Note: the PDK is modified. The flow below ran on ASAP7 with modified .lib files, in which the cells' delays, pin capacitances and power were randomly rescaled. The results are therefore not those of the original ASAP7. The other PDK files (.lef, .gds, wire RC) are unchanged.

### config.mk
export PLATFORM = asap7
export DESIGN_NAME = uart_rx
export DESIGN_NICKNAME = d
export VERILOG_FILES = /design/src/rtl/uart_rx.sv
export SDC_FILE = /design/constraint.sdc
export NUM_CORES = 1
export LEC_CHECK = 0
export BC_NLDM_LIB_FILES = /design/modified/asap7sc7p5t_AO_RVT_FF_nldm_211120.lib /design/modified/asap7sc7p5t_INVBUF_RVT_FF_nldm_220122.lib /design/modified/asap7sc7p5t_OA_RVT_FF_nldm_211120.lib /design/modified/asap7sc7p5t_SIMPLE_RVT_FF_nldm_211120.lib /design/modified/asap7sc7p5t_SEQ_RVT_FF_nldm_220123.lib
export BUFFER_PORTS_ARGS = -buffer_cell BUFx2_ASAP7_75t_R
export CORE_MARGIN = 1
export CORE_UTILIZATION = 53
export CORNER = BC
export CTS_CLUSTER_DIAMETER = 50
export DETAILED_ROUTE_END_ITERATION = 6
export PLACE_DENSITY = 0.76
export SLEW_MARGIN = 0
export SYNTH_ARGS = -nofsm -noshare
export SYNTH_HDL_FRONTEND = slang
export SYNTH_SLANG_ARGS = --single-unit
### constraint.sdc
# times in ps, capacitances in fF
create_clock -name i_clk -period 150 [get_ports i_clk]
set_input_delay 30 -clock i_clk [delete_from_list [all_inputs] [get_ports i_clk]]
set_output_delay 30 -clock i_clk [all_outputs]
set_load 1 [all_outputs]
### src/rtl/uart_rx.sv
// 8N1 UART receiver: 2-flop synchronised line, falling-edge start detect, mid-bit sampling.
// Latency: o_valid 2 + HALF_BIT + 9*CLKS_PER_BIT (+/-1) cycles after the start edge on i_rx.
// No backpressure: o_data/o_valid are a fire-and-forget strobe; consumer must take it.
module uart_rx #(
  parameter int CLKS_PER_BIT = 434
) (
  input  logic       i_clk,
  input  logic       i_rst,
  input  logic       i_rx,
  output logic [7:0] o_data,
  output logic       o_valid,
  output logic       o_frame_err,
  output logic       o_busy
);

  localparam int HALF_BIT = CLKS_PER_BIT / 2;
  localparam int CNT_W    = $clog2(CLKS_PER_BIT);
  localparam logic [CNT_W-1:0] CNT_HALF = CNT_W'(HALF_BIT - 1);
  localparam logic [CNT_W-1:0] CNT_LAST = CNT_W'(CLKS_PER_BIT - 1);
  localparam logic [CNT_W-1:0] CNT_ONE  = CNT_W'(1);

  typedef enum logic [1:0] {
    IDLE,
    START,
    DATA,
    STOP
  } state_t;

  logic             rx_meta_q;
  logic             rx_s_q;
  logic             rx_prev_q;
  state_t           state_q;
  logic [CNT_W-1:0] clk_cnt_q;
  logic [2:0]       bit_cnt_q;
  logic [7:0]       shift_q;
  logic [7:0]       data_q;
  logic             valid_q;
  logic             ferr_q;

  // Synchronise the asynchronous line and keep a one-cycle history for edge detection.
  always_ff @(posedge i_clk or negedge i_rst) begin
    if (!i_rst) begin
      rx_meta_q <= 1'b1;
      rx_s_q    <= 1'b1;
      rx_prev_q <= 1'b1;
    end else begin
      rx_meta_q <= i_rx;
      rx_s_q    <= rx_meta_q;
      rx_prev_q <= rx_s_q;
    end
  end

  // Frame FSM: start-bit qualification, data shifting, stop-bit check and output strobes.
  always_ff @(posedge i_clk or negedge i_rst) begin
    if (!i_rst) begin
      state_q   <= IDLE;
      clk_cnt_q <= '0;
      bit_cnt_q <= '0;
      shift_q   <= '0;
      data_q    <= '0;
      valid_q   <= 1'b0;
      ferr_q    <= 1'b0;
    end else begin
      valid_q <= 1'b0;
      ferr_q  <= 1'b0;
      case (state_q)
        IDLE: begin
          // Only a high-to-low transition arms a frame; a held-low line is ignored.
          if (rx_prev_q && !rx_s_q) begin
            state_q   <= START;
            clk_cnt_q <= '0;
          end
        end
        START: begin
          if (clk_cnt_q == CNT_HALF) begin
            clk_cnt_q <= '0;
            if (!rx_s_q) begin
              state_q   <= DATA;
              bit_cnt_q <= '0;
            end else begin
              // Line went back high before mid start bit: treat as a glitch.
              state_q <= IDLE;
            end
          end else begin
            clk_cnt_q <= clk_cnt_q + CNT_ONE;
          end
        end
        DATA: begin
          if (clk_cnt_q == CNT_LAST) begin
            clk_cnt_q <= '0;
            shift_q   <= {rx_s_q, shift_q[7:1]};
            if (bit_cnt_q == 3'd7) begin
              state_q <= STOP;
            end else begin
              bit_cnt_q <= bit_cnt_q + 3'd1;
            end
          end else begin
            clk_cnt_q <= clk_cnt_q + CNT_ONE;
          end
        end
        STOP: begin
          // Leaving at mid stop bit leaves half a bit of slack to catch a back-to-back start edge.
          if (clk_cnt_q == CNT_LAST) begin
            clk_cnt_q <= '0;
            state_q   <= IDLE;
            if (rx_s_q) begin
              data_q  <= shift_q;
              valid_q <= 1'b1;
            end else begin
              ferr_q <= 1'b1;
            end
          end else begin
            clk_cnt_q <= clk_cnt_q + CNT_ONE;
          end
        end
        default: state_q <= IDLE;
      endcase
    end
  end

  assign o_data      = data_q;
  assign o_valid     = valid_q;
  assign o_frame_err = ferr_q;
  assign o_busy      = (state_q != IDLE);

endmodule

### asap7_excerpts/config.mk
# From asap7/config.mk (excerpt)
# A value set with ?= is a default, which the design's own settings replace.
export DONT_USE_CELLS          = *x1p*_ASAP7* *xp*_ASAP7*
export DONT_USE_CELLS          += SDF* ICG*
export IO_PLACER_H             ?= M4
export IO_PLACER_V             ?= M5
export PLACE_DENSITY ?= 0.60
export MIN_ROUTING_LAYER       ?= M2
export MIN_CLK_ROUTING_LAYER   ?= M4
export MAX_ROUTING_LAYER       ?= M7
### asap7_excerpts/tech.lef
# From asap7/lef/asap7_tech_1x_201209.lef (excerpt)
LAYER M1
  TYPE ROUTING ;
  DIRECTION VERTICAL ;
  PITCH 0.036 ;
  WIDTH 0.018 ;
END M1
LAYER M2
  TYPE ROUTING ;
  DIRECTION HORIZONTAL ;
  WIDTH 0.018 ;
  PITCH 0.045 0.036 ;
END M2
LAYER M3
  TYPE ROUTING ;
  DIRECTION VERTICAL ;
  PITCH 0.036 ;
  WIDTH 0.018 ;
END M3
LAYER M4
  TYPE ROUTING ;
  DIRECTION HORIZONTAL ;
  PITCH 0.048 ;
  WIDTH 0.024 ;
END M4
LAYER M5
  TYPE ROUTING ;
  DIRECTION VERTICAL ;
  PITCH 0.048 ;
  WIDTH 0.024 ;
END M5
LAYER M6
  TYPE ROUTING ;
  DIRECTION HORIZONTAL ;
  PITCH 0.064 ;
  WIDTH 0.032 ;
END M6
LAYER M7
  TYPE ROUTING ;
  DIRECTION VERTICAL ;
  PITCH 0.064 ;
  WIDTH 0.032 ;
  TYPE ROUTING ;
  DIRECTION VERTICAL ;
END M7
# From asap7/lef/asap7sc7p5t_28_R_1x_220121a.lef (excerpt)
SITE asap7sc7p5t
  CLASS CORE ;
  SIZE 0.054 BY 0.270 ;
END asap7sc7p5t
### asap7_excerpts/setRC.tcl
# From asap7/setRC.tcl (excerpt)
# kohm/um and fF/um, for estimates until the routed wires are extracted.
set_layer_rc -layer M2 -resistance 4.62311E-02 -capacitance 1.84542E-01
set_layer_rc -layer M3 -resistance 3.63251E-02 -capacitance 1.53955E-01
set_layer_rc -layer M4 -resistance 2.03083E-02 -capacitance 1.89434E-01
set_layer_rc -layer M5 -resistance 1.93005E-02 -capacitance 1.71593E-01
set_layer_rc -layer M6 -resistance 1.18619E-02 -capacitance 1.76146E-01
set_layer_rc -layer M7 -resistance 1.25311E-02 -capacitance 1.47030E-01
set_wire_rc -signal -resistance 3.23151E-02 -capacitance 1.73323E-01
set_wire_rc -clock -resistance 5.13971E-02 -capacitance 1.44549E-01
### asap7_excerpts/modified/cells.lib
/* Modified .lib (not the original ASAP7 values) */
/* Excerpt of the modified library that the flow read. It holds, for a selection of cell families,
   the type with the most instances after synthesis of run 1. Some cells of the worst setup path
   after layout of run 1 are included. Some of that path's arcs have their delay table, with only
   the index points near the path's slews and loads. Of an arc's conditions, only those that set its
   delay on the path are kept. The other tables are samples, cut to their first index points. Units
   and nominal conditions, the same in each file, are given once. Other cells, attributes and tables
   are omitted. */
/* /design/modified/asap7sc7p5t_AO_RVT_FF_nldm_211120.lib (modified) */
library (asap7sc7p5t_AO_RVT_FF_nldm_211120) {
  delay_model : table_lookup;
  capacitive_load_unit (1,ff);
  leakage_power_unit : "1pW";
  time_unit : "1ps";
  voltage_unit : "1V";
  nom_voltage : 0.77;
  lu_table_template (delay_template_7x7_x1) {
    variable_1 : input_net_transition;
    variable_2 : total_output_net_capacitance;
  }
  cell (AO21x2_ASAP7_75t_R) {
    area : 0.10206;
    pin (Y) {
      direction : output;
      function : "(A1 * A2) + (B)";
      timing () {
        related_pin : "B";
        timing_sense : positive_unate;
        timing_type : combinational;
        when : "(!A1 * A2)";
        cell_rise (delay_template_7x7_x1) {
          index_1 ("40, 80");
          index_2 ("2.88, 5.76");
          values ( \
            "27.2892, 32.446", \
            "33.0141, 38.2777" \
          );
        }
      }
    }
    pin (A1) {
      direction : input;
      capacitance : 0.532886;
      rise_capacitance : 0.532886;
      fall_capacitance : 0.5271;
    }
    pin (A2) {
      direction : input;
      capacitance : 0.54658;
      rise_capacitance : 0.546515;
      fall_capacitance : 0.54658;
    }
    pin (B) {
      direction : input;
      capacitance : 0.546797;
      rise_capacitance : 0.54061;
      fall_capacitance : 0.546797;
    }
  }
  cell (AO221x1_ASAP7_75t_R) {
    area : 0.1458;
    pin (Y) {
      direction : output;
      function : "(A1 * A2) + (B1 * B2) + (C)";
      timing () {
        related_pin : "B1";
        timing_sense : positive_unate;
        timing_type : combinational;
        when : "(A1 * !A2 * B2 * !C)";
        cell_rise (delay_template_7x7_x1) {
          index_1 ("10, 20, 40");
          index_2 ("0.72, 1.44");
          values ( \
            "22.8641, 26.1103", \
            "26.3729, 29.6094", \
            "31.4202, 34.7191" \
          );
        }
      }
    }
    pin (A1) {
      direction : input;
      capacitance : 0.450982;
      rise_capacitance : 0.444517;
      fall_capacitance : 0.450982;
    }
    pin (A2) {
      direction : input;
      capacitance : 0.421582;
      rise_capacitance : 0.419136;
      fall_capacitance : 0.421582;
    }
    pin (B1) {
      direction : input;
      capacitance : 0.490574;
      rise_capacitance : 0.490562;
      fall_capacitance : 0.490574;
    }
    pin (B2) {
      direction : input;
      capacitance : 0.462324;
      rise_capacitance : 0.462324;
      fall_capacitance : 0.457959;
    }
    pin (C) {
      direction : input;
      capacitance : 0.459594;
      rise_capacitance : 0.452952;
      fall_capacitance : 0.459594;
    }
  }
  cell (AO22x1_ASAP7_75t_R) {
    area : 0.13122;
    pin (Y) {
      direction : output;
      function : "(A1 * A2) + (B1 * B2)";
      timing () {
        related_pin : "B2";
        timing_sense : positive_unate;
        timing_type : combinational;
        when : "(!A1 * A2 * B1)";
        cell_rise (delay_template_7x7_x1) {
          index_1 ("5, 10");
          index_2 ("1.44, 2.88, 5.76");
          values ( \
            "22.0446, 27.4527, 37.3154", \
            "23.8935, 29.2344, 39.1773" \
          );
        }
      }
    }
    pin (A1) {
      direction : input;
      capacitance : 0.357004;
      rise_capacitance : 0.357004;
      fall_capacitance : 0.356803;
    }
    pin (A2) {
      direction : input;
      capacitance : 0.38794;
      rise_capacitance : 0.383177;
      fall_capacitance : 0.38794;
    }
    pin (B1) {
      direction : input;
      capacitance : 0.377958;
      rise_capacitance : 0.377958;
      fall_capacitance : 0.373493;
    }
    pin (B2) {
      direction : input;
      capacitance : 0.400871;
      rise_capacitance : 0.400871;
      fall_capacitance : 0.400375;
    }
  }
  cell (AOI21x1_ASAP7_75t_R) {
    area : 0.11664;
    leakage_power () {
      value : 123.613;
    }
    pin (Y) {
      direction : output;
      function : "(!A1 * !B) + (!A2 * !B)";
    }
    pin (A1) {
      direction : input;
      capacitance : 1.06622;
      rise_capacitance : 1.05202;
      fall_capacitance : 1.06622;
    }
    pin (A2) {
      direction : input;
      capacitance : 0.937202;
      rise_capacitance : 0.936402;
      fall_capacitance : 0.937202;
    }
    pin (B) {
      direction : input;
      capacitance : 1.06779;
      rise_capacitance : 1.06779;
      fall_capacitance : 1.06565;
    }
  }
}
/* /design/modified/asap7sc7p5t_INVBUF_RVT_FF_nldm_220122.lib (modified) */
library (asap7sc7p5t_INVBUF_RVT_FF_nldm_211120) {
  lu_table_template (delay_template_7x7_x1) {
    variable_1 : input_net_transition;
    variable_2 : total_output_net_capacitance;
  }
  cell (BUFx3_ASAP7_75t_R) {
    area : 0.08748;
    leakage_power () {
      value : 126.551;
    }
    pin (Y) {
      direction : output;
      function : "A";
    }
    pin (A) {
      direction : input;
      capacitance : 0.631097;
      rise_capacitance : 0.630963;
      fall_capacitance : 0.631097;
    }
  }
  cell (BUFx6f_ASAP7_75t_R) {
    area : 0.1458;
    pin (Y) {
      direction : output;
      function : "A";
      timing () {
        related_pin : "A";
        timing_sense : positive_unate;
        timing_type : combinational;
        cell_rise (delay_template_7x7_x1) {
          index_1 ("10, 20, 40, 80");
          index_2 ("2.88, 5.76");
          values ( \
            "16.3267, 18.49", \
            "19.5717, 21.7601", \
            "24.0174, 26.2671", \
            "29.7829, 32.1661" \
          );
        }
      }
    }
    pin (A) {
      direction : input;
      capacitance : 1.21318;
      rise_capacitance : 1.21318;
      fall_capacitance : 1.20995;
    }
  }
  cell (INVx1_ASAP7_75t_R) {
    area : 0.04374;
    leakage_power () {
      value : 52.1859;
    }
    pin (Y) {
      direction : output;
      function : "!A";
      timing () {
        related_pin : "A";
        timing_sense : negative_unate;
        timing_type : combinational;
        cell_rise (delay_template_7x7_x1) {
          index_1 ("5, 10, 20");
          index_2 ("0.72, 1.44");
          values ( \
            "4.7877, 6.60815", \
            "6.15016, 8.15834", \
            "8.0783, 10.7458" \
          );
        }
      }
    }
    pin (A) {
      direction : input;
      capacitance : 0.560647;
      rise_capacitance : 0.560616;
      fall_capacitance : 0.560647;
    }
  }
}
/* /design/modified/asap7sc7p5t_OA_RVT_FF_nldm_211120.lib (modified) */
library (asap7sc7p5t_OA_RVT_FF_nldm_211120) {
  lu_table_template (delay_template_7x7_x1) {
    variable_1 : input_net_transition;
    variable_2 : total_output_net_capacitance;
  }
  cell (OA21x2_ASAP7_75t_R) {
    area : 0.10206;
    leakage_power () {
      value : 144.439;
    }
    pin (Y) {
      direction : output;
      function : "(A1 * B) + (A2 * B)";
      timing () {
        related_pin : "A1";
        timing_sense : positive_unate;
        timing_type : combinational;
        cell_rise (delay_template_7x7_x1) {
          index_1 ("5, 10, 20");
          index_2 ("1.44, 2.88, 5.76");
          values ( \
            "20.1985, 23.4666, 29.0646", \
            "22.0859, 25.3548, 30.9484", \
            "25.7044, 28.9396, 34.5219" \
          );
        }
      }
    }
    pin (A1) {
      direction : input;
      capacitance : 0.426666;
      rise_capacitance : 0.420983;
      fall_capacitance : 0.426666;
    }
    pin (A2) {
      direction : input;
      capacitance : 0.447458;
      rise_capacitance : 0.447458;
      fall_capacitance : 0.44741;
    }
    pin (B) {
      direction : input;
      capacitance : 0.439061;
      rise_capacitance : 0.439061;
      fall_capacitance : 0.434184;
    }
  }
}
/* /design/modified/asap7sc7p5t_SIMPLE_RVT_FF_nldm_211120.lib (modified) */
library (asap7sc7p5t_SIMPLE_RVT_FF_nldm_250407) {
  lu_table_template (delay_template_7x7) {
    variable_1 : input_net_transition;
    variable_2 : total_output_net_capacitance;
  }
  power_lut_template (power_template_7x7) {
    variable_1 : input_transition_time;
    variable_2 : total_output_net_capacitance;
  }
  cell (AND2x2_ASAP7_75t_R) {
    area : 0.08748;
    cell_leakage_power : 155.362;
    leakage_power () {
      value : 155.362;
    }
    pin (Y) {
      direction : output;
      function : "(A * B)";
      internal_power () {
        related_pin : "B";
        rise_power (power_template_7x7) {
          index_1 ("5, 10, 20");
          index_2 ("1.44, 2.88, 5.76");
          values ( \
            "0.762266, 0.787721, 0.812221", \
            "0.750739, 0.772989, 0.799969", \
            "0.736234, 0.749996, 0.778895" \
          );
        }
      }
    }
    pin (A) {
      direction : input;
      capacitance : 0.51463;
      rise_capacitance : 0.51463;
      fall_capacitance : 0.504355;
    }
    pin (B) {
      direction : input;
      capacitance : 0.52508;
      rise_capacitance : 0.524286;
      fall_capacitance : 0.52508;
    }
  }
  cell (AND4x1_ASAP7_75t_R) {
    area : 0.10206;
    pin (Y) {
      direction : output;
      function : "(A * B * C * D)";
      timing () {
        related_pin : "A";
        timing_sense : positive_unate;
        timing_type : combinational;
        cell_rise (delay_template_7x7) {
          index_1 ("5, 10, 20");
          index_2 ("0.72, 1.44, 2.88");
          values ( \
            "15.0371, 17.3165, 21.1428", \
            "15.9516, 18.23, 22.0467", \
            "17.9986, 20.2667, 24.0719" \
          );
        }
      }
    }
    pin (A) {
      direction : input;
      capacitance : 0.598407;
      rise_capacitance : 0.597313;
      fall_capacitance : 0.598407;
    }
    pin (B) {
      direction : input;
      capacitance : 0.558612;
      rise_capacitance : 0.558612;
      fall_capacitance : 0.549018;
    }
    pin (C) {
      direction : input;
      capacitance : 0.557021;
      rise_capacitance : 0.557021;
      fall_capacitance : 0.546575;
    }
    pin (D) {
      direction : input;
      capacitance : 0.573351;
      rise_capacitance : 0.573351;
      fall_capacitance : 0.562242;
    }
  }
  cell (NAND2x1_ASAP7_75t_R) {
    area : 0.08748;
    cell_leakage_power : 116.836;
    leakage_power () {
      value : 116.836;
    }
    pin (Y) {
      direction : output;
      function : "(!A) + (!B)";
      timing () {
        related_pin : "A";
        timing_sense : negative_unate;
        timing_type : combinational;
        cell_rise (delay_template_7x7) {
          index_1 ("5, 10");
          index_2 ("0.72, 1.44, 2.88");
          values ( \
            "10.8569, 13.6601, 19.109", \
            "13.1516, 15.9715, 21.4575" \
          );
        }
      }
      internal_power () {
        related_pin : "B";
        rise_power (power_template_7x7) {
          index_1 ("5, 10, 20");
          index_2 ("0.72, 1.44, 2.88");
          values ( \
            "0.502444, 0.549334, 0.592237", \
            "0.458259, 0.498941, 0.546259", \
            "0.442638, 0.466975, 0.499626" \
          );
        }
      }
    }
    pin (A) {
      direction : input;
      capacitance : 1.00345;
      rise_capacitance : 1.00345;
      fall_capacitance : 0.972138;
    }
    pin (B) {
      direction : input;
      capacitance : 1.00491;
      rise_capacitance : 1.00341;
      fall_capacitance : 1.00491;
    }
  }
  cell (NOR2x1_ASAP7_75t_R) {
    area : 0.08748;
    cell_leakage_power : 42.2031;
    leakage_power () {
      value : 42.2031;
    }
    pin (Y) {
      direction : output;
      function : "(!A * !B)";
      timing () {
        related_pin : "A";
        timing_sense : negative_unate;
        timing_type : combinational;
        cell_rise (delay_template_7x7) {
          index_1 ("5, 10, 20");
          index_2 ("0.72, 1.44, 2.88");
          values ( \
            "5.07968, 6.49394, 9.26006", \
            "5.9921, 7.4515, 10.2315", \
            "7.16759, 8.9076, 11.9966" \
          );
        }
      }
    }
    pin (A) {
      direction : input;
      capacitance : 0.871552;
      rise_capacitance : 0.8422;
      fall_capacitance : 0.871552;
    }
    pin (B) {
      direction : input;
      capacitance : 0.883352;
      rise_capacitance : 0.883352;
      fall_capacitance : 0.881784;
    }
  }
  cell (OR3x1_ASAP7_75t_R) {
    area : 0.08748;
    cell_leakage_power : 104.114;
    leakage_power () {
      value : 104.114;
    }
    pin (Y) {
      direction : output;
      function : "(A) + (B) + (C)";
      timing () {
        related_pin : "A";
        timing_sense : positive_unate;
        timing_type : combinational;
        cell_rise (delay_template_7x7) {
          index_1 ("5, 10, 20");
          index_2 ("0.72, 1.44, 2.88");
          values ( \
            "8.88712, 10.7388, 14.2096", \
            "10.1391, 11.9931, 15.4705", \
            "11.8491, 13.7299, 17.2549" \
          );
        }
      }
    }
    pin (A) {
      direction : input;
      capacitance : 0.509882;
      rise_capacitance : 0.509882;
      fall_capacitance : 0.508924;
    }
    pin (B) {
      direction : input;
      capacitance : 0.478286;
      rise_capacitance : 0.469139;
      fall_capacitance : 0.478286;
    }
    pin (C) {
      direction : input;
      capacitance : 0.504089;
      rise_capacitance : 0.493867;
      fall_capacitance : 0.504089;
    }
  }
  cell (TIEHIx1_ASAP7_75t_R) {
    area : 0.04374;
    cell_leakage_power : 1.01187;
    leakage_power () {
      value : 1.01187;
    }
    pin (H) {
      direction : output;
      function : "1";
    }
  }
  cell (XOR2x2_ASAP7_75t_R) {
    area : 0.16038;
    cell_leakage_power : 197.15;
    leakage_power () {
      value : 197.15;
    }
    pin (Y) {
      direction : output;
      function : "(A * !B) + (!A * B)";
      timing () {
        related_pin : "A";
        timing_sense : non_unate;
        timing_type : combinational;
        cell_rise (delay_template_7x7) {
          index_1 ("5, 10");
          index_2 ("1.44, 2.88");
          values ( \
            "22.7668, 25.3148", \
            "24.2129, 26.765" \
          );
        }
      }
    }
    pin (A) {
      direction : input;
      capacitance : 0.776744;
      rise_capacitance : 0.716601;
      fall_capacitance : 0.776744;
    }
    pin (B) {
      direction : input;
      capacitance : 0.843757;
      rise_capacitance : 0.843757;
      fall_capacitance : 0.838656;
    }
  }
}
/* /design/modified/asap7sc7p5t_SEQ_RVT_FF_nldm_220123.lib (modified) */
library (asap7sc7p5t_SEQ_RVT_FF_nldm_220123) {
  lu_table_template (delay_template_7x7) {
    variable_1 : input_net_transition;
    variable_2 : total_output_net_capacitance;
  }
  power_lut_template (passive_power_template_7x1) {
    variable_1 : input_transition_time;
  }
  cell (DFFASRHQNx1_ASAP7_75t_R) {
    area : 0.37908;
    leakage_power () {
      value : 257.406;
    }
    pin (QN) {
      direction : output;
      function : "IQN";
      timing () {
        related_pin : "CLK";
        timing_sense : non_unate;
        timing_type : rising_edge;
        cell_rise (delay_template_7x7) {
          index_1 ("20, 40, 80");
          index_2 ("1.44, 2.88, 5.76");
          values ( \
            "33.5319, 37.9058, 45.1651", \
            "36.4769, 40.852, 48.1108", \
            "40.3395, 44.7119, 51.9662" \
          );
        }
      }
    }
    pin (CLK) {
      direction : input;
      capacitance : 0.508184;
      rise_capacitance : 0.508184;
      fall_capacitance : 0.507988;
      internal_power () {
        when : "(!D * !RESETN * !SETN * !QN)";
        rise_power (passive_power_template_7x1) {
          index_1 ("5, 10");
          values ( \
            "0.384675, 0.379109" \
          );
        }
      }
    }
    pin (D) {
      direction : input;
      capacitance : 0.629663;
      rise_capacitance : 0.629663;
      fall_capacitance : 0.626716;
    }
    pin (RESETN) {
      direction : input;
      capacitance : 0.810938;
      rise_capacitance : 0.810938;
      fall_capacitance : 0.808306;
    }
    pin (SETN) {
      direction : input;
      capacitance : 1.1761;
      rise_capacitance : 1.17373;
      fall_capacitance : 1.1761;
    }
    ff (IQN,IQNN) {
      clear : "!SETN";
      clocked_on : "CLK";
      next_state : "!D";
      preset : "!RESETN";
    }
  }
}
(results with the modified .lib)
==> Word level (Yosys, flattened, before mapping) <==
Index checks and enable logic that the tools add are counted.
{ "totals": {"wordCells": 57, "input_bits": 3, "ff_bits": 35, "output_inout_bits": 11} }
{ "op_classes": {"n_reduce_logical": 10, "n_eq_ne": 13, "mux": 22, "addsub": 2} }
{ "ops": {"columns": ["cell", "count"], "rows": [
  ["$mux 9", 3],
  ["$pmux 9 s3", 1],
  ["$ne 2x2->1 const B", 7],
  ["$mux 2", 6],
  ["$mux 3", 4],
  ["$reduce_and 5->1", 2],
  ["$add 9x1->9 const B", 1],
  ["$eq 9x8->1 const B", 1],
  ["$eq 9x9->1 const B", 1],
  ["$pmux 2 s4", 1],
  ["$mux 1", 6],
  ["$pmux 3 s2", 1],
  ["$eq 2x2->1 const B", 2],
  ["$reduce_bool 2->1", 2],
  ["$add 3x1->3 const B", 1],
  ["$eq 3x3->1 const B", 1],
  ["$reduce_and 3->1", 1],
  ["$eq 2x1->1 const B", 1],
  ["$logic_not 2->1", 1],
  ["$reduce_and 2->1", 1],
  ["$reduce_or 2->1", 1],
  ["$logic_and 1x1->1", 1],
  ["$logic_not 1->1", 1]
]} }

==> Depth between registers and ports, before layout <==
Gate-level depths: netlist of run 1.
{ "depth": {"ltp_word": 4, "ltp_mapped": 7, "depth_no_buf": 5} }

==> Least setup slack after synthesis of run 1 <==
Ideal clock, no wire load.
{ "synth_timing": {"kind": "flip-flop to flip-flop", "start": "register state_q[0]", "end": "register clk_cnt_q[2]", "t_arrival_ps": 152.8, "stages_incl_launch_ff": 6, "n_path_buf": 1, "setup_ps": 10.9, "period_less_slack_ps": 163.7, "slack_ps": -13.7, "required_time_ps": 139.1, "cell_sequence": "DFFASRHQNx1 > OA211x2 > BUFx3 > OR3x1 > XOR2x2 > AND2x2"} }
{ "synth_via": {"elab_chain_cells": 3, "elab_cells_between_ends": 7, "cone_classes": "eq/ne: 4; mux: 1; reduce/logical: 2"} }
{ "synth_rtl": {"columns": ["item", "line_no", "text"], "rows": [
  ["start, declared", "32", "state_t state_q;"],
  ["start signal, assigned", "56", "state_q <= IDLE;"],
  ["start signal, assigned", "70", "state_q <= START;"],
  ["start signal, assigned", "78", "state_q <= DATA;"],
  ["$eq 2x2->1", "66", "case (state_q)"],
  ["$reduce_or 2->1 (no source line)", null, null],
  ["$pmux 9 s3", "66", null],
  ["end signal, assigned", "85", "clk_cnt_q <= clk_cnt_q + CNT_ONE;"],
  ["end signal, assigned", "98", "clk_cnt_q <= clk_cnt_q + CNT_ONE;"],
  ["end signal, assigned", "113", "clk_cnt_q <= clk_cnt_q + CNT_ONE;"],
  ["end, declared", "33", "logic [CNT_W-1:0] clk_cnt_q;"]
]} }
Several ways; a longest one is shown, not always the timed one.
A chain may end at the register's enable or synchronous reset.

==> Worst setup path in the final report of run 1 <==
{ "layout_timing": {"start": "register state_q[1]", "end": "register state_q[1]"} }
{ "layout_via": {"elab_chain_cells": 3, "elab_cells_between_ends": 11, "cone_classes": "eq/ne: 8; mux: 1; reduce/logical: 2"} }
{ "layout_rtl": {"columns": ["item", "line_no"], "rows": [
  ["$eq 2x2->1, or another cell as far along", "66"],
  ["$ne 2x2->1 (no source line)", null],
  ["$reduce_and 5->1 (no source line)", null]
]} }
Several ways; a longest one is shown, not always the timed one.

==> Cells and area after synthesis of run 1, for the excerpt's cell types <==
{ "synth_cell_usage": {"columns": ["cell_type", "count", "total_area_um2"], "rows": [
  ["DFFASRHQNx1", 35, 13.268],
  ["INVx1", 19, 0.831],
  ["NAND2x1", 13, 1.137],
  ["AND2x2", 12, 1.050],
  ["OA21x2", 10, 1.021],
  ["AOI21x1", 9, 1.050],
  ["OR3x1", 7, 0.612],
  ["AND4x1", 3, 0.306],
  ["NOR2x1", 3, 0.262],
  ["XOR2x2", 2, 0.321],
  ["BUFx3", 2, 0.175],
  ["AO221x1", 1, 0.146],
  ["BUFx6f", 1, 0.146],
  ["AO22x1", 1, 0.131],
  ["TIEHIx1", 1, 0.044],
  ["other types (14)", 33, 3.835],
  ["total", 152, 24.334]
]} }

==> Cell delays on the worst setup path of the routed design of run 1 <==
With extracted wires. A load is pins plus wire; the timer also models wire resistance, so a delay can differ from the table's value at that load.
{ "layout_path_start": {"kind": "flip-flop to flip-flop", "launch_clock_arrival_ps": 49.9} }
{ "layout_path_arcs": {"columns": ["cell_type", "pins", "edge_in_out", "wire_delay_in_ps", "input_transition_ps", "fanout", "load_cap_fF", "cell_delay_ps"], "rows": [
  ["DFFASRHQNx1", "CLK -> QN", "rise -> rise", 0.0, 34.4, 4, 3.05, 40.3],
  ["BUFx6f", "A -> Y", "rise -> rise", 0.3, 21.6, 3, 3.62, 20.4],
  ["AND4x1", "A -> Y", "rise -> rise", 0.3, 9.6, 1, 0.67, 15.7],
  ["AO22x1", "B2 -> Y", "rise -> rise", 0.1, 8.0, 6, 4.67, 34.4],
  ["AO21x2", "B -> Y", "rise -> rise", 0.6, 40.9, 3, 3.10, 27.7],
  ["AO221x1", "B1 -> Y", "rise -> rise", 0.2, 16.8, 1, 0.72, 25.3]
]} }
{ "layout_path_end": {"t_arrival_ps": 215.1, "required_time_ps": 192.6, "slack_ps": -22.6} }

(results with the modified .lib)
==> results of run 1 <==
==> critical path, cell delays in order (launching register included) <==
cell         delay, ps
DFFASRHQNx1         40
BUFx6f              20
AND4x1              16
AO22x1              34
AO21x2              28
AO221x1             25
==> layer usage <==
metal  track usage (%)  routed length, µm  vias to the layer above
M1                   -                  -                      636
M2                13.6                138                      914
M3                16.4                228                       77
M4                1.88                 28                       11
M5                2.53                  9                        0
M6                   0                  0                        0
M7                   0                  0                        -
==> path summary, 6_finish.rpt <==
| check | startpoint | to |
|---|---|---|
| max | state_q[1] | state_q[1] |
| min | i_rst | o_data[6] |
| max reg2reg | state_q[1] | state_q[1] |
| min reg2reg | rx_meta_q | rx_s_q |
| max in group asynchronous | i_rst | clk_cnt_q[8] |
| min in group i_clk | i_rx | rx_meta_q |
==> placed cells by master (no fill, tap or decap), types with 2 or more instances in the layout <==
cell / Yosys / final
NAND2x1: 13 / 13
OR4x1: 3 / 3
TIEHIx1: 1 / 35
OA21x2: 10 / 10
AOI21x1: 9 / 9
AO21x1: 4 / 3
OAI21x1: 7 / 8
INVx4: 0 / 2
INVx1: 19 / 17
OR3x1: 7 / 7
BUFx3: 2 / 22
XOR2x2: 2 / 2
AND2x2: 12 / 11
BUFx2: 0 / 20
AND4x1: 3 / 2
NOR2x1: 3 / 3
DFFASRHQNx1: 35 / 35
AND3x1: 9 / 8
BUFx6f: 1 / 7
INVx2: 1 / 2
==> state kept, by name (all words and copies together), names as in the netlist <==
signal	count
rx_meta_q	1
shift_q	8
o_data	8
bit_cnt_q	3
rx_s_q	1
o_frame_err	1
rx_prev_q	1
o_valid	1
clk_cnt_q	9
state_q	2
==> stage by stage <==
stage	hold slack [ps]	TNS, ps	cells
2_1_floorplan	10.7	-147	186
3_3_place_gp	23.2	-30.1	267
3_5_place_dp	23.6	-50.3	267
4_1_cts	4.10	-324	282
5_1_grt	2.27	-440	283
6_report	4.45	-315	283
==> logic make-up after synthesis <==
group | Yosys count
simple gates | 54
buf+inv | 24
flops | 35
xor+xnor | 3
compound gates | 35
other cells | 1
==> cell usage after synthesis <==
| cell type | n |
|---|---|
| NOR2x1 | 3 |
| BUFx3 | 2 |
| NAND3x1 | 1 |
| AND5x2 | 1 |
| AOI211x1 | 1 |
| AND3x1 | 9 |
| TIEHIx1 | 1 |
| OA21x2 | 10 |
| INVx2 | 1 |
| XNOR2x2 | 1 |
| AO21x1 | 4 |
| AND5x1 | 1 |
| AO22x1 | 1 |
| OAI21x1 | 7 |
| AOI22x1 | 1 |
| OA211x2 | 1 |
| BUFx12f | 1 |
| AO221x1 | 1 |
| BUFx6f | 1 |
| OR2x2 | 1 |
| AOI21x1 | 9 |
| INVx1 | 19 |
| AND2x2 | 12 |
| NAND2x1 | 13 |
| XOR2x2 | 2 |
| OR3x1 | 7 |
| AND4x1 | 3 |
| DFFASRHQNx1 | 35 |
| OR4x1 | 3 |
==> layout make-up <==
| type | instances | share of cell area (%) |
|---|---|---|
| well taps | 48 | 4.41 |
| clock inverters | 3 | 0.873 |
| flip-flops and latches | 35 | 41.8 |
| inverters | 20 | 2.99 |
| multi-input cells | 93 | 31.2 |
| repair buffers | 44 | 12.7 |
| tie cells | 35 | 4.83 |
| clock buffers | 5 | 1.15 |
==> power by group <==
| group | leakage, nW | internal, mW | switching, mW |
|---|---|---|---|
| sequential | 5.01 | 0.347 | 0.0474 |
| clock | 0.550 | 0.0999 | 0.128 |
| combinational | 17.4 | 0.282 | 0.133 |
| total | 22.9 | 0.729 | 0.309 |
==> repair_timing <==
item,4_1_cts,5_1_grt
resized for setup,15,1
gates cloned,2,0
hold endpoints to repair,11,0
setup endpoints to repair,29,28
setup buffers,2,1
hold buffers,3,0
pin swaps,6,3
==> out/metrics.yaml, run 1 <==
status: "complete, but fails checks"
violations: "setup timing"
max_freq_mhz: 5790
syn2layout_area_growth_pct: 30.4
syn_area_um2: 24.3
insertion_delay_ps: 50
path_class: "flip-flop to flip-flop"
synth_compound_area_share_pct: 16.2
power_density_nw_per_um2: 32700
required_ps: 193
ys.warnings.count: 1
yosys.area_share.xor_xnor_pct: 1.98
route.detailed.drc: 0
seq_area_um2: 13.3
fp.dieW_um: 8.78
r2r_cells: 5
synth_fa_ha_area_share_pct: 0
skew_ps: 4.97
fin_util_pct: 73.1
first_global_vias: 1613
post_dp_cell_area_um2: 29.9
crit_arrival_ps: 215
slew_viol_final: 0
fill_cells: 199
maxSlewHeadroom_pct: 83.7
hpwl_um: 293
dieArea_um2: 77.0
cts-buffers-inserted: 5
cts_sinks: 35
worstMarginPinSlew_ps: 52.3
hp-class: "input port to async pin"
post-route-worst-setup-slack_ps: -22.6
netlist_instances: 152
multi_input_area_um2: 9.90
synth.distinct_cells: 29
die_h_um: 8.78
via_count: 1638
htree_levels: 2
ys_seq_area_share_pct: 54.5
rows: 24
cts_root_buffer: "BUFx2"
p_leak_nw: 22.9
avgSynthCellArea_um2: 0.160
hold_viol: 0
synth_simple_gate_area_share_pct: 21.0
wl_um: 404
drtAntennaViolNets: 0
firstDrtPassIters: 2
synth.area.top_cells: "DFFASRHQNx1 55%, NAND2x1 4.7%, AND2x2 4.3%, AOI21x1 4.3%, OA21x2 4.2%"
crit_fanout: 6
setup_viol: 22
drtIter0Drc: 42
irDropWorstVdd_mv: 6.96
grt_first_pass_wirelength_um: 707
synth_seq_cells: 35
ioPinCount: 14
start_util_pct: 56.1
routed_via_density: 5.79
period_needed_ps: 173
reg2reg_slack_ps: -23
post-place-ws_ps: -9.77
grt_max_degree: 26
clk_pin_slew_worst_paths_ps: 34
yosysTopAreaCellShare_pct: 54.5
place.gp.congestion: 0.514
rsz0062_at_grt: "yes"
track_usage_pct: 7.13
yosysTopAreaCell: "DFFASRHQNx1"
period_share_pct: 115
diodes: 0
worstSetupEndpointType: "flip-flop"
synth_comb_area_leader: "simple AND/OR/NAND/NOR gates"
p_total_mw: 1.04
core_area_um2: 43.4
fin_nets: 237
port_buffers: 13
drv_cap: 0
drive_above_1_share_pct: 37.0
cts_tree: "built"
wl_per_cell_um: 1.43
grt_overflow: 0
final_area_um2: 31.7
worst_setup_path_start_kind: "flip-flop"
clockBufferDepth: 2
Note: power is estimated with default switching activity, not from simulation.
==> run 2: changes to the inputs <==
- ABC_AREA: unset -> 1
- BUFFER_PORTS_ARGS: -buffer_cell BUFx2_ASAP7_75t_R -> -buffer_cell BUFx3_ASAP7_75t_R
- CORE_UTILIZATION: 53 -> 54
- PLACE_DENSITY: 0.76 -> 0.77
(results with the modified .lib)
==> run 2 against run 1 <==
The flow still finishes with violations (setup timing). Final area increased by 13%. Critical path depth shrank 3. Clock-buffer cell count increased by 1. Utilization fell by 5.9 points. Worst hold slack improved by 2.5 ps. Wire length increased by 3.0%. Die area rose by 14%. Sequential cell count stayed put. Register-to-register slack gained 23 ps. Critical path type is now flip-flop to output port. Critical endpoint is now o_busy.
==> out/metrics.yaml, run 2 <==
status: "complete, but fails checks"
violations: "setup timing"
diodes: 0
crit_start: "state_q[0]"
syn2layout_area_growth_pct: 22.4
maxSlewHeadroom_pct: 79.9
hp-class: "input port to async pin"
drive_above_1_share_pct: 26.7
hpwl_um: 322
insertion_delay_ps: 49
ys_dominant_reg_cell: "DFFASRHQNx1"
path_class: "flip-flop to output port"
place.gp.congestion: 0.514
grt_max_degree: 22
final_cell_mix: "60 x NOR2x1, 36 x INVx1, 35 x DFFASRHQNx1, 35 x TIEHIx1, 29 x BUFx3"
switching_share_pct: 36.3
synth.distinct_cells: 21
crit_end: "o_busy"
rr_endpoint: "o_data[6]"
period_needed_ps: 157
crit_arrival_ps: 127
drv_cap: 0
wl_um: 416
final_common_cell: "NOR2x1"
cts-buffers-inserted: 5
r2r_start: "state_q[0]"
yosysTopAreaCellShare_pct: 45.2
port_buffers: 13
top_register: "clk_cnt_q"
combPwrFrac_pct: 54.6
fp.dieW_um: 9.38
period_share_pct: 105
seqPwrFrac_pct: 29.2
worstSetupEndpointType: "output port"
irDropWorstVdd_mv: 7.63
cts_tree: "built"
fin_util_pct: 67.2
first_global_vias: 1731
die_h_um: 9.38
setup_tns_ps: -7.08
start_util_pct: 54.9
drtAntennaViolNets: 0
cts_root_buffer: "BUFx2"
yosysMostFrequentCell: "NOR2x1"
route.detailed.drc: 0
synth_seq_cells: 35
required_ps: 120
yosysTopAreaCell: "DFFASRHQNx1"
track_usage_pct: 6.36
rows: 27
synthArstFlopShare_pct: 100
largest_reg_flops: 9
slew_viol_final: 0
grt_overflow: 0
clk_pin_slew_worst_paths_ps: 31
fin_nets: 295
via_count: 1829
r2r_cells: 7
p_int_uw: 849
clockBufferDepth: 2
ys_seq_area_share_pct: 45.2
p_leak_nw: 20.9
grt_first_pass_wirelength_um: 707
worstMarginPinSlew_ps: 64.5
dieArea_um2: 87.9
drtIter0Drc: 22
p_clk_share_pct: 16.2
max_freq_mhz: 6370
synth_commonest_cells: "63 x NOR2x1, 42 x INVx1, 35 x DFFASRHQNx1"
power_density_nw_per_um2: 37100
switchingPower_uw: 484
htree_levels: 2
post-route-worst-setup-slack_ps: -7.08
setup_viol: 1
skew_ps: 4.70
firstDrtPassIters: 2
worst_setup_path_start_kind: "flip-flop"
syn_area_um2: 29.4
fill_cells: 298
hold_viol: 0
reg2reg_slack_ps: 0.4
seq_area_um2: 13.3
ys.warnings.count: 1
synth.area.top_cells: "DFFASRHQNx1 45%, NOR2x1 19%, NOR3x1 7.1%, INVx1 6.3%, AND3x1 5.7%"
avgSynthCellArea_um2: 0.134
cts_sinks: 35
core_area_um2: 53.5
crit_fanout: 4
rsz0062_at_grt: "yes"
ioPinCount: 14
wl_per_cell_um: 1.20
multi_input_area_um2: 13.0
netlist_instances: 220
routed_via_density: 5.29
run 2: cell types whose count changed after synthesis, moves of 4 or more:
cell,previous run,this run
INVx2,1,11
OA21x2,10,2
NAND2x1,13,4
NOR3x1,0,13
INVx1,19,42
AND3x1,9,19
NOR2x1,3,63
AO21x1,4,0
AND2x2,12,4
OR3x1,7,0
run 2: per-layer routing:
metal	wire length, µm	global-route usage, %	part of all wire [%]
M2	153	13.1	37
M3	216	13.3	52
M4	31	1.64	7.5
M5	14	3.09	3.4
M6	0	0	0
M7	0	0	0
run 2: cell type report:
| type | instances | area share [%] |
|---|---|---|
| multi-input cells | 125 | 36.3 |
| repair buffers | 36 | 9.28 |
| tie cells | 35 | 4.26 |
| inverters | 54 | 7.38 |
| well taps | 54 | 4.38 |
| clock buffers | 6 | 1.34 |
| flip-flops and latches | 35 | 36.9 |
| clock inverters | 1 | 0.203 |
run 2: through the flow:
step	power [mW]	instances	worst slack [ps]	instance area [µm²]	hold slack [ps]
final	1.33	346	-7.08	36.0	6.96
after global routing	1.38	346	-13.0	36.0	5.22
after CTS	1.24	340	-12.6	34.9	6.99
after detailed placement	0.994	328	-0.464	33.9	23.8
after global placement	0.991	328	1.41	33.9	23.8
after floorplan	0.872	254	6.24	30.9	10.7
run 2: cells by family (layout without fill, tap and decap cells):
| logic type | after synthesis | after routing | synth area share, % |
|---|---|---|---|
| DFF | 35 | 35 | 45.2 |
| buffers and inverters | 59 | 97 | 11.3 |
| AOI/OAI and AO/OA | 14 | 14 | 5.46 |
| xor gates and xnor gates | 3 | 3 | 1.69 |
| other | 1 | 35 | 0.149 |
| and+or+nand+nor | 108 | 108 | 36.2 |
run 2: what timing repair did:
action                                  CTS  global route
hold endpoints to repair                 17             0
endpoints found under the setup margin    8            18
setup buffers                             2             6
pin swaps                                 0             2
hold buffers                              3             0
resized for setup                         1            16
run 2: worst min path at each step:
stage	startpoint	end	slack [ps]
after floorplan	i_rst	rx_meta_q	11
after global placement	rx_meta_q	rx_s_q	24
after detailed placement	rx_meta_q	rx_s_q	24
after CTS	i_rst	bit_cnt_q[2]	7
after global routing	i_rst	bit_cnt_q[2]	5
final	i_rst	bit_cnt_q[2]	7
run 2: worst max-delay path, stage by stage, from the launching register on:
cell	delay (ps)
DFFASRHQNx1	43
NAND2x2	16
BUFx3	19
run 2: power groups by stage:
stage / Clock (mW) / Sequential, mW / Combinational (mW)
finish: 0.216 / 0.389 / 0.729
global route: 0.230 / 0.392 / 0.759
CTS: 0.220 / 0.390 / 0.632
detailed placement: 0 / 0.403 / 0.591
global placement: 0 / 0.403 / 0.588
floorplan: 0 / 0.399 / 0.473
==> run 3: changes to the inputs <==
- CORE_UTILIZATION: 54 -> 45
- PLACE_DENSITY: 0.77 -> 0.66
(results with the modified .lib)
==> run 3 against run 2 <==
The run still ends with setup timing unresolved. Setup slack got worse by 3.7 ps. Wire length rose by 3.1%. Via count is 0.27% lower. Sequential power is 1% lower. Global-route usage shrank 0.51 points. Cell count is 1.7% higher. Power rose by 4.7%. Clock-buffer cell count down 1. Critical path depth stayed put. First-iteration DRC count is 68% lower. Sequential share of layout area down 0.95 points. Largest power group unchanged.
==> out/metrics.yaml, run 3 (synthesis results as in run 2) <==
core_area_um2: 63.0
htree_levels: 2
grt_first_pass_wirelength_um: 757
worst_hold_path.endpoint: "rx_meta_q"
firstDrtPassIters: 4
route.detailed.drc: 0
cts_tree: "built"
hpwl_um: 318
fin_nets: 296
rr_endpoint: "o_data[4]"
rsz0062_at_grt: "yes"
min-delay-start: "i_rx"
syn2layout_area_growth_pct: 25.7
period_needed_ps: 161
track_usage_pct: 5.85
cpLargestDelayFamily: "flip-flops"
dieArea_um2: 102
grt_max_degree: 21
path_class: "flip-flop to output port"
hp-class: "input port to flip-flop"
grt_overflow: 0
r2r_cells: 7
drv_cap: 0
fp.dieW_um: 10.1
place.gp.congestion: 0.515
maxSlewHeadroom_pct: 83.7
wl_per_cell_um: 1.22
clk_pin_slew_worst_paths_ps: 37
post_dp_cell_area_um2: 33.9
required_ps: 120
first_global_vias: 1764
final_cell_mix: "57 x NOR2x1, 35 x INVx1, 35 x DFFASRHQNx1, 35 x TIEHIx1, 27 x BUFx3"
final_area_um2: 36.9
crit_path_top_delay_cell: "DFFASRHQNx1"
post-place-ws_ps: 0.0868
crit_fanout: 3
p_leak_nw: 21.8
power_density_nw_per_um2: 37800
crit_path_max_incr_delay_ps: 44
largest_reg_flops: 9
crit_arrival_ps: 131
r2r_start: "state_q[1]"
via_count: 1824
instances_no_fill: 352
max_freq_mhz: 6220
setup_viol: 5
cts_root_buffer: "BUFx2"
cp.buffers_inverters: 1
clockBufferDepth: 2
wl_um: 429
place_inst: 330
start_util_pct: 46.6
p_total_mw: 1.40
cts_sinks: 35
worstMarginPinSlew_ps: 52.3
multi_input_area_um2: 13.4
ioPinCount: 14
slew_viol_final: 0
holdPathStages: 3
path_cells: "NAND2x2 > BUFx3"
post-route-worst-setup-slack_ps: -10.8
cts-buffers-inserted: 5
irDropWorstVdd_mv: 11.4
skew_ps: 5.13
diodes: 0
period_share_pct: 107
fill_cells: 343
drive_above_1_share_pct: 28.9
top_register: "clk_cnt_q"
violations: "setup timing"
seq_area_um2: 13.3
die_h_um: 10.1
whs_ps: 10.7
drtAntennaViolNets: 0
hold_viol: 0
status: "complete, but fails checks"
drtIter0Drc: 7
routed_via_density: 5.18
insertion_delay_ps: 52
port_buffers: 13
worst_setup_path_start_kind: "flip-flop"
final_common_cell: "NOR2x1"
reg2reg_slack_ps: -1
worstSetupEndpointType: "output port"
rows: 29
[run 3: changes by cell type in the layout (fill, tap and decap cells not counted), sizes merged]
cell	before	now
CKINVDC	0	1
INV	55	56
[run 3: through the flow]
stage               setup TNS, ps  util (%)
floorplan                       0         -
global placement                0      53.8
detailed placement              0      53.8
CTS                         -15.8      57.4
global route                -48.5      58.6
finish                      -14.4      58.6
[run 3: worst max-delay path by stage]
stage	from	to	depth (start not counted)
2_1_floorplan	clk_cnt_q[0]	clk_cnt_q[1]	9
3_3_place_gp	clk_cnt_q[4]	shift_q[6]	5
3_5_place_dp	clk_cnt_q[4]	shift_q[5]	5
4_1_cts	state_q[0]	o_busy	2
5_1_grt	state_q[0]	o_busy	2
6_report	state_q[0]	o_busy	2
[run 3: timing repair]
action | CTS | global route
hold buffers | 4 | 1
setup buffers | 7 | 3
endpoints found under the hold margin | 16 | 9
pin swaps | 3 | 4
resized for setup | 12 | 11
setup endpoints to repair | 14 | 24
gates cloned | 0 | 0
[run 3: routing by layer]
metal | routed length [µm] | track usage [%] | vias to the layer above | share of wire (%)
M3 | 214 | 11.4 | 54 | 50
M7 | 0 | 0 | - | 0
M5 | 12 | 2.11 | 0 | 2.8
M1 | - | - | 755 | -
M2 | 176 | 13.1 | 1005 | 41
M4 | 26 | 2.03 | 10 | 6.1
M6 | 0 | 0 | 0 | 0
[run 3: layout make-up]
cell class	count	share of cell area (%)
inverter	54	7.27
multi-input combinational	125	36.3
timing repair buffer	37	9.36
clock inverter	3	1.42
clock buffer	5	0.987
tap	58	4.58
sequential	35	35.9
tie	35	4.15
[run 3: power breakdown]
| group | switching (mW) | total (mW) | internal [mW] |
|---|---|---|---|
| Clock | 0.142 | 0.249 | 0.107 |
| Sequential | 0.0455 | 0.385 | 0.339 |
| Combinational | 0.343 | 0.763 | 0.419 |
[run 3: worst min-delay path, stage by stage]
cell,delay [ps]
BUFx2,14
BUFx3,15
BUFx2,16
